==> src/rtl/branch_history_table.sv <==
// Direct-mapped table of saturating counters for branch direction prediction.
// Optional macro BHT_BYPASS_EN: same-cycle same-index lookup sees the updated counter.
module branch_history_table #(
    parameter int PC_WIDTH      = 32,
    parameter int INDEX_BITS    = 6,
    parameter int COUNTER_WIDTH = 2
) (
    input  logic                     clk,
    input  logic                     reset,
    input  logic                     i_predict_valid,
    input  logic [PC_WIDTH-1:0]      i_predict_pc,
    input  logic                     i_predict_hold,
    output logic                     o_pred_valid,
    output logic                     o_pred_taken,
    output logic [COUNTER_WIDTH-1:0] o_pred_counter,
    input  logic                     i_update_valid,
    input  logic [PC_WIDTH-1:0]      i_update_pc,
    input  logic                     i_update_taken
);

    localparam int ENTRIES = 1 << INDEX_BITS;
    localparam logic [COUNTER_WIDTH-1:0] INIT =
        COUNTER_WIDTH'((1 << (COUNTER_WIDTH - 1)) - 1);
    localparam logic [COUNTER_WIDTH-1:0] CMAX = '1;

    logic [COUNTER_WIDTH-1:0] r_table [ENTRIES];
    logic                     r_pred_valid;
    logic                     r_pred_taken;
    logic [COUNTER_WIDTH-1:0] r_pred_counter;

    logic [INDEX_BITS-1:0]    w_pred_idx;
    logic [INDEX_BITS-1:0]    w_upd_idx;
    logic [COUNTER_WIDTH-1:0] w_upd_old;
    logic [COUNTER_WIDTH-1:0] w_upd_new;
    logic [COUNTER_WIDTH-1:0] w_lookup_val;
    logic                     w_lookup;
    logic                     w_unused;

    assign w_pred_idx = i_predict_pc[INDEX_BITS+1:2];
    assign w_upd_idx  = i_update_pc[INDEX_BITS+1:2];
    assign w_unused   = ^{i_predict_pc[1:0], i_update_pc[1:0],
                          i_predict_pc[PC_WIDTH-1:INDEX_BITS+2],
                          i_update_pc[PC_WIDTH-1:INDEX_BITS+2]};

    assign w_upd_old = r_table[w_upd_idx];

    always_comb begin
        w_upd_new = w_upd_old;
        if (i_update_taken) begin
            if (w_upd_old != CMAX)
                w_upd_new = w_upd_old + COUNTER_WIDTH'(1);
        end else begin
            if (w_upd_old != '0)
                w_upd_new = w_upd_old - COUNTER_WIDTH'(1);
        end
    end

`ifdef BHT_BYPASS_EN
    // Forward the in-flight update so the lookup sees the committed value
    assign w_lookup_val = (i_update_valid && (w_upd_idx == w_pred_idx))
                        ? w_upd_new : r_table[w_pred_idx];
`else
    assign w_lookup_val = r_table[w_pred_idx];
`endif

    assign w_lookup = i_predict_valid && !i_predict_hold;

    always_ff @(posedge clk or posedge reset) begin
        if (reset) begin
            for (int i = 0; i < ENTRIES; i++)
                r_table[i] <= INIT;
        end else if (i_update_valid) begin
            r_table[w_upd_idx] <= w_upd_new;
        end
    end

    always_ff @(posedge clk or posedge reset) begin
        if (reset) begin
            r_pred_valid   <= 1'b0;
            r_pred_taken   <= 1'b0;
            r_pred_counter <= INIT;
        end else if (!i_predict_hold) begin
            r_pred_valid <= i_predict_valid;
            if (w_lookup) begin
                r_pred_counter <= w_lookup_val;
                r_pred_taken   <= w_lookup_val[COUNTER_WIDTH-1];
            end
        end
    end

    assign o_pred_valid   = r_pred_valid;
    assign o_pred_taken   = r_pred_taken;
    assign o_pred_counter = r_pred_counter;

endmodule

==> config.mk <==
export PLATFORM = ihp-sg13g2
export DESIGN_NAME = branch_history_table
export DESIGN_NICKNAME = d
export VERILOG_FILES = /design/src/rtl/branch_history_table.sv
export SDC_FILE = /design/constraint.sdc
export NUM_CORES = 1
export LEC_CHECK = 0
export ABC_AREA = 1
export ABC_CLOCK_PERIOD_IN_PS = 5500
export CORE_MARGIN = 30
export CORE_UTILIZATION = 45
export DETAILED_ROUTE_END_ITERATION = 8
export DONT_BUFFER_PORTS = 1
export HOLD_SLACK_MARGIN = 0.03
export PLACE_DENSITY_LB_ADDON = 0.25
export SYNTH_ARGS = -nofsm -noshare
export SYNTH_HDL_FRONTEND = slang
export SYNTH_SLANG_ARGS = --single-unit
==> constraint.sdc <==
create_clock -name clk -period 5.5 [get_ports clk]
set_input_delay 1.1 -clock clk [delete_from_list [all_inputs] [get_ports clk]]
set_output_delay 1.1 -clock clk [all_outputs]
set_load 0.1 [all_outputs]
# == Word-level counts from Yosys, hierarchy flattened ==
# Cells that the tools add are included.
# op_classes
addsub,2
n_eq_ne,1
n_mux,12
order_cmp,3
n_bitwise,3
n_reduce_logical,5
# op_table
op,count
128-bit bitwise mux,1
2-bit binary-select mux with 6-bit select,2
2-bit two-way mux,8
7-bit greater-or-equal comparator (second input constant),2
6-bit inverter with 7-bit output,2
2-bit demux with 6-bit select,1
7-bit by 1-bit less-than comparator with 1-bit output (second input constant),1
2-bit by 1-bit adder with 2-bit output (second input constant),1
1-bit logical AND,2
2-bit inequality test (second input constant),1
2-bit AND reduction,1
2-bit nonzero test,1
2-bit by 1-bit subtractor with 2-bit output (second input constant),1
1-bit zero test,1
1-bit inverter,1
# word_totals
ff_bits,132
inputBits,70
out_inout_bits,4
wordCells,93

# == Logic depth before layout (Yosys ltp) ==
# Gate-level depths: netlist of the first run.
# depth
depth_word,8
mapped_depth,19

# == Worst setup path before layout of the first run ==
# Ideal clock, no wire load.
# synth_path
kind,input -> register
from,input port i_update_pc[3]
to,register r_table[80] in the netlist's numbering
setup_ns,0.117
arrival_time_ns,2.195
stages,18
slack_ns,3.187
path_cell_list,buf_8 -> nand2_2 -> nor2b_2 -> buf_4 -> buf_8 -> inv_1 -> o21ai_1 -> nor2_2 -> nand2_2 -> nand2_2 -> nand2_2 -> nor2_1 -> nand2_2 -> nand2_2 -> buf_16 -> buf_16 -> nand3_1 -> nand2_2
# synth_via
elab_chain_cells,8
word_cells_on_any_way,17
# synth_rtl
element,line_no,source
"start, declared",17,"input logic [PC_WIDTH-1:0] i_update_pc,"
6-bit inverter with 7-bit output (not written as such) (*),"45, 73",
2-bit binary-select mux with 6-bit select,45,assign w_upd_old = r_table[w_upd_idx];
2-bit two-way mux (not written as such) (2 in series),45,
2-bit by 1-bit subtractor with 2-bit output (tied with other cells),54,w_upd_new = w_upd_old - COUNTER_WIDTH'(1);
2-bit two-way mux (on tied branches),"53, 50",
2-bit two-way mux,49,if (i_update_taken) begin
128-bit bitwise mux (*),73,r_table[w_upd_idx] <= w_upd_new;
"end signal, assigned by index",73,
"end, declared",26,logic [COUNTER_WIDTH-1:0] r_table [ENTRIES];
# Mark *: on every way between the ends. The rest lies on a longest branch, timed or not. The select of a mux whose other input is x is not followed.
# A chain may end at the register's enable or synchronous reset.

# == Worst setup path after layout of the first run ==
# layout_path
from,input port i_update_pc[2]
to,register r_table[44] in the netlist's numbering
# Same word-level chain as after synthesis.

==> flow_summary_export.csv, run 1 <==
group,metric,value,unit
run_status,status,"finished with violations",
run_status,violations,"fanout limit",
cells_and_area,antennaDiodeCount,0,
worst_setup_path,end_kind,"flip-flop",
detailed_routing,dr.pass1.iters,5,
worst_setup_path,rr_startpoint,"r_table[8]",
clocking,numCtsBuffers,49,
die,chipHeight,253,µm
hold_path,hold_path_end,"r_table[23]",
sta,layout_setup_ws,2.37,ns
synthesis,synthCells,1330,
clocking,cts_root_buf,"buf_8",
worst_setup_path,worstPathRequired,5.75,ns
worst_setup_path,r2r-end,"r_table[44]",
sta,rsz0062_at_grt,"no",
cells_and_area,final_nets,1468,
synthesis,syn_avg_cell_area,12.6,µm²
placed_design,hpwl,29.4,mm
grt,grt_max_degree,100,
die,io_pins,74,
synthesis,synth_seq_cells,131,
clocking,cts_setup_buffers,0,
synthesis,yosysWarningCount,1,
sta,finalHoldViolations,0,
synthesis,yosysSeqAreaShare,0.382,
sta,max_slew_margin,0.661,
detailed_routing,vias_per_cell,6.24,
pwr,p_total,0.00309,W
die,dieArea,64100,µm²
run,maxCapViolCount,0,
detailed_routing,vias,8729,
detailed_routing,ant_nets,0,
detailed_routing,drt_iter0_drc,516,
sta,setup_viol,0,
synthesis,syn_area,16800,µm²
worst_setup_path,arrival,3.38,ns
worst_setup_path,criticalPathCategory,"in -> reg",
die,tapCellCount,0,
placed_design,io_buffers,0,
placed_design,dpl-instance-area,16100,µm²
die,fp.coreArea,37200,µm²
sta,finalSetupTns,0,ns
clocking,cts_num_sinks,131,
clocking,holdBufCountCts,0,
placed_design,pre_cts_slack,2.02,ns
hold_path,min_path_type,"reg -> reg",
synthesis,syn_nets,1400,
sta,fanout_violations,1,
pwr,p_leak,1300,nW
grt,grt_pass1_wl,60.6,mm
die,die_x,253,µm
clocking,ctsResizeCount,0,
cells_and_area,syn2layout_area_growth,4.85,%
grt,gr-total-overflow,0,
placed_design,place_congestion,0.476,
clocking,cts_buffer_depth,3,
grt,grt_pass1_vias,8618,
detailed_routing,drt_wl_total,39.9,mm
detailed_routing,wire_per_inst,28.5,µm
cells_and_area,fin_area,17600,µm²
hold_path,min_delay_path_depth,2,
detailed_routing,drc_errors,0,
die,rows,51,
sta,fmax,320,MHz
clocking,htreeDepth,5,
sta,finalCriticalPeriod,3.13,ns
worst_setup_path,reg2reg_depth,15,
sta,tightest_slew,0.849,ns
grt,grt.total_usage,0.0821,
hold_path,hp-start,"r_table[23]",
clocking,cts_tree,"done",
synthesis,ys_types,26,
worst_setup_path,startpoint_type,"primary input",
worst_setup_path,reg2reg_slack,3.33,ns
pwr,p_per_area,176,nW/µm²
sta,fin_skew,0.00739,ns
clocking,clock_latency,0.37,ns
clocking,clk_pin_slew,0.02,ns
worst_setup_path,path_max_fanout,25,
sta,drv_slew,0,
sta,finalCritPeriodShare,0.568,
pwr,ir_worst_vdd,6.37,mV
die,initial_core_util,0.452,
grt,antenna_found_initial,0,
cells_and_area,layout-drive-gt1-share,0.107,
-- routing by layer --
metal / vias up / global-route usage / part of all wire / wire length (µm)
Metal2: 4022 / 0.195 / 0.49 / 19600
Metal4: 6 / 0.00280 / 0.044 / 1770
Metal1: 4433 / - / - / -
Metal5: - / 0 / 0.0020 / 80
Metal3: 268 / 0.137 / 0.46 / 18400
-- flip-flops by register name, indices dropped and copies added, names as in the netlist --
signal	flops
o_pred_valid	1
o_pred_counter	2
r_table	128
-- through the flow --
step                      hold slack, ns   util  std cells
after floorplan                    0.271      -       1330
after global placement             0.283  0.433       1347
after detailed placement           0.283  0.433       1347
after CTS                          0.290  0.474       1399
after global routing               0.299  0.474       1399
final                              0.289  0.474       1399
-- critical path, stage by stage --
cell and delay (ns):
inv_2 0.06, buf_1 0.18, nor3_2 0.37, nand2b_1 0.13
nand2_1 0.05, nor2_1 0.04, nand2_1 0.05, nand2_1 0.07
nand2_1 0.07, nor2_2 0.05, nand3_1 0.18, buf_1 0.27
buf_1 0.19, buf_1 0.17, buf_1 0.20, nand3_1 0.14
nand2_2 0.04
-- layout by cell type (no fill, tap or decap), types with 16 or more instances in the layout --
cell and instances:
buf_8 33, nand2_1 355, inv_1 174, dfrbpq_1 131, nand3_1 193, nor2_1 109
nand2_2 77, nand2b_1 25, o21ai_1 81, buf_16 16, buf_1 87, a21oi_1 64
-- cell usage after synthesis --
cell type / instances / area [µm²]
nand3_1: 193 / 1750
nand2b_2: 2 / 29.0
nor2b_1: 1 / 9.07
a21oi_1: 64 / 581
o21ai_1: 81 / 735
nor2b_2: 1 / 12.7
nor3_2: 4 / 65.3
inv_8: 1 / 18.1
inv_1: 171 / 931
nand2_1: 355 / 2580
buf_1: 23 / 167
inv_2: 3 / 21.8
a21o_1: 7 / 88.9
nand2_2: 77 / 838
buf_4: 18 / 261
buf_8: 7 / 165
nor3_1: 12 / 109
buf_2: 7 / 63.5
buf_16: 15 / 680
nand2b_1: 25 / 227
nor2_1: 109 / 791
nand3b_1: 3 / 38.1
nor2_2: 10 / 109
a21oi_2: 2 / 29.0
dfrbpq_1: 131 / 6420
a22oi_1: 8 / 86.8
-- power by group --
group | switching, W | internal (W) | total, W
sequential | 0.0000721 | 0.00146 | 0.00154
clock | 0.000362 | 0.000863 | 0.00123
combinational | 0.000213 | 0.000118 | 0.000331
-- kinds of logic (layout without fill, tap and decap cells) --
logic type,Yosys count,in the layout,synth area share
AND/OR/NAND/NOR,792,792,0.390
buffers and inverters,245,314,0.137
AO/OA/AOI/OAI,162,162,0.0905
flip-flops,131,131,0.382
-- worst max-delay path by stage --
stage,from,endpoint,slack (ns),cells past startpoint
after detailed placement,i_update_pc[2],r_table[44],2.02,17
after floorplan,reset,o_pred_counter[0],1.95,1
after CTS,i_update_pc[2],r_table[44],2.41,17
final,i_update_pc[2],r_table[44],2.37,17
after global placement,i_update_pc[4],r_table[44],2.02,18
after global routing,i_update_pc[2],r_table[44],2.14,17
-- cell type report --
class,instances,area (µm²)
sequential,131,6420
clock buffer,49,1500
inverter,175,971
timing repair buffer,87,631
multi-input combinational,954,8080
clock inverter,3,16.3
fill,2305,19600
(Power assumes the default switching activity.)
==> run 2: changes to the inputs <==
Settings changed: ABC_AREA 1 to 0, ABC_CLOCK_PERIOD_IN_PS 5500 to 2600.
Clock period 5.5 ns to 2.6 ns, I/O delays scaled along.
==> flow_summary_export.csv, run 2 <==
group,metric,value,unit
run_status,status,"finished with violations",
run_status,violations,"fanout limit",
synthesis,synth_common_cells,"nor3_1 (168), nor2_1 (136), dfrbpq_1 (131)",
synthesis,yosysWarningCount,1,
cells_and_area,largest_reg_flops,128,
sta,rsz0062_at_grt,"no",
synthesis,yosysSeqAreaShare,0.336,
placed_design,dp_cells,1214,
die,fp.coreArea,41900,µm²
worst_setup_path,critical_path.cell_chain,"mux4_1 > mux2_1 > a22oi_1 > o21ai_1 > nor3_2 > buf_2 > buf_1 > a221oi_1 > nor3_1",
placed_design,dpl-instance-area,18300,µm²
detailed_routing,wl_metal2,22.0,mm
detailed_routing,top_layer_used,"Metal5",
cells_and_area,nFillCells,2471,
clocking,cts_buffer_depth,3,
worst_setup_path,path_delay_family,"buffers and inverters",
cells_and_area,final_nets,1335,
worst_setup_path,criticalPathCategory,"reg -> reg",
die,die_x,266,µm
worst_setup_path,worstPathRequired,2.83,ns
die,io_pins,74,
placed_design,io_buffers,0,
synthesis,synth_comb_area_leader,"simple AND/OR/NAND/NOR gates",
clocking,clk_pin_slew,0.02,ns
pwr,p_per_area,368,nW/µm²
pwr,ir_worst_vdd,8.04,mV
die,rows,54,
die,initial_core_util,0.455,
die,chipHeight,266,µm
die,dieArea,70700,µm²
worst_setup_path,cp_slowest_stage_delay,0.29,ns
synthesis,syn_area,19100,µm²
detailed_routing,ant_nets,0,
detailed_routing,dr_wl_metal4,2.07,mm
run,maxCapViolCount,0,
sta,fmax,513,MHz
synthesis,syn_avg_cell_area,15.9,µm²
clocking,clock_latency,0.37,ns
clocking,numCtsBuffers,49,
detailed_routing,dr_wl_metal3,19.9,mm
worst_setup_path,rr_startpoint,"r_table[97]",
placed_design,place_congestion,0.487,
detailed_routing,drt_wl_total,44.0,mm
synthesis,syn_nets,1273,
worst_setup_path,crit_path_end,"r_table[40]",
cells_and_area,syn2layout_area_growth,3.79,%
sta,max_slew_margin,0.667,
cells_and_area,final_common_cell,"nor3_1",
synthesis,synth_top_cell_area_share,0.336,
synthesis,synth_most_common_cell,"nor3_1",
detailed_routing,drt_iter0_drc,678,
cells_and_area,fin_area,19800,µm²
detailed_routing,vias_per_cell,7.51,
grt,gr-total-overflow,0,
cells_and_area,top_register,"r_table",
die,tapCellCount,0,
worst_setup_path,arrival,2.18,ns
sta,finalHoldViolations,0,
synthesis,ys_types,34,
synthesis,synth_area_leaders,"dfrbpq_1 (34%), mux4_1 (12%), nor3_1 (8.0%), nor2_1 (5.2%), nand2_1 (4.0%)",
sta,finalSetupTns,0,ns
worst_setup_path,path_buf_inv,2,
sta,setup_viol,0,
sta,fanout_violations,1,
synthesis,synth_flop_cell,"dfrbpq_1",
cells_and_area,fin_cells,1266,
worst_setup_path,cp.depth,9,
cells_and_area,antennaDiodeCount,0,
worst_setup_path,end_kind,"flip-flop",
grt,grt_pass1_wl,66.9,mm
synthesis,synth_xor_area_frac,0,
placed_design,hpwl,31.4,mm
detailed_routing,dr.pass1.iters,5,
detailed_routing,wire_per_inst,34.8,µm
synthesis,synthCells,1203,
worst_setup_path,path_max_fanout,8,
worst_setup_path,cp_slowest_cell,"nor3_2",
worst_setup_path,r2r-end,"r_table[40]",
clocking,holdBufCountCts,0,
cells_and_area,layout-drive-gt1-share,0.123,
detailed_routing,drc_errors,0,
hold_path,min_path_type,"in -> reg",
cells_and_area,mostFrequentLayoutCells,"nor3_1 (168), nor2_1 (136), buf_1 (134), dfrbpq_1 (131), nand2_1 (104)",
synthesis,yosysTopAreaCell,"dfrbpq_1",
clocking,cts_tree,"done",
synthesis,synth.mux.area_fraction,0.138,
sta,tightest_slew,0.836,ns
worst_setup_path,worstSetupStartpoint,"r_table[97]",
clocking,cts_setup_buffers,0,
grt,antenna_found_initial,0,
clocking,ctsResizeCount,0,
synthesis,synth_simple_gate_area_frac,0.295,
worst_setup_path,startpoint_type,"flip-flop",
clocking,htreeDepth,5,
sta,drv_slew,0,
clocking,cts_num_sinks,131,
grt,grt_max_degree,130,
clocking,cts_root_buf,"buf_8",
sta,fin_skew,0.00679,ns
grt,grt.total_usage,0.0826,
worst_setup_path,reg2reg_slack,0.65,ns
sta,finalCriticalPeriod,1.95,ns
pwr,p_leak,1480,nW
detailed_routing,vias,9508,
grt,grt_pass1_vias,9353,
worst_setup_path,reg2reg_depth,9,
synthesis,synth_compound_area_frac,0.126,
hold_path,min_delay_path_depth,1,
synthesis,synth_seq_cells,131,
sta,finalCritPeriodShare,0.750,
-- run 2: changes by cell type after synthesis, sizes merged, moves of 21 or more --
cell,change
a221oi,+44
buf,+70
a22oi,+24
nor3,+189
nand2,-302
nor2,+21
nand3,-141
mux4,+60
inv,-161
nor4,+40
-- run 2: kinds of logic after synthesis --
| logic type | Yosys count |
|---|---|
| AO/OA/AOI/OAI | 218 |
| buffers and inverters | 154 |
| flip-flops | 131 |
| multiplexers | 79 |
| AND/OR/NAND/NOR | 621 |
-- run 2: how the worst min path moves through the flow --
| stage | end | slack (ns) | startpoint |
|---|---|---|---|
| after floorplan | r_table[72] | 0.28 | r_table[72] |
| after global placement | r_table[72] | 0.30 | r_table[72] |
| after detailed placement | r_table[68] | 0.30 | r_table[68] |
| after CTS | o_pred_valid | 0.25 | i_predict_hold |
| after global routing | o_pred_valid | 0.24 | i_predict_hold |
| final | o_pred_valid | 0.27 | i_predict_hold |
-- run 2: power by group --
group          internal (W)  switching, W
Sequential          0.00328      0.000269
Combinational      0.000510      0.000612
Clock               0.00183      0.000789
Total               0.00561       0.00167
-- run 2: cell type report --
class                           instances  area, µm²  area share
Clock inverter                          3       16.3    0.000824
Clock buffer                           49       1500      0.0759
Timing Repair Buffer                  151       1130      0.0569
Multi-Input combinational cell        918      10700       0.538
Sequential cell                       131       6420       0.324
Inverter                               14       83.5     0.00421
-- run 2: stage by stage --
| step | power, W | util | hold slack (ns) | setup WS (ns) |
|---|---|---|---|---|
| after floorplan | 0.00455 | - | 0.278 | 0.726 |
| after global placement | 0.00466 | 0.436 | 0.299 | 0.294 |
| after detailed placement | 0.00468 | 0.436 | 0.301 | 0.269 |
| after CTS | 0.00728 | 0.472 | 0.249 | 0.653 |
| after global routing | 0.00753 | 0.472 | 0.240 | 0.502 |
| final | 0.00729 | 0.472 | 0.275 | 0.649 |
-- run 2: layer usage --
| layer | vias up | global-route usage |
|---|---|---|
| Metal5 | - | 0 |
| Metal4 | 4 | 0.00180 |
| Metal3 | 315 | 0.133 |
| Metal2 | 4492 | 0.203 |
| Metal1 | 4697 | - |
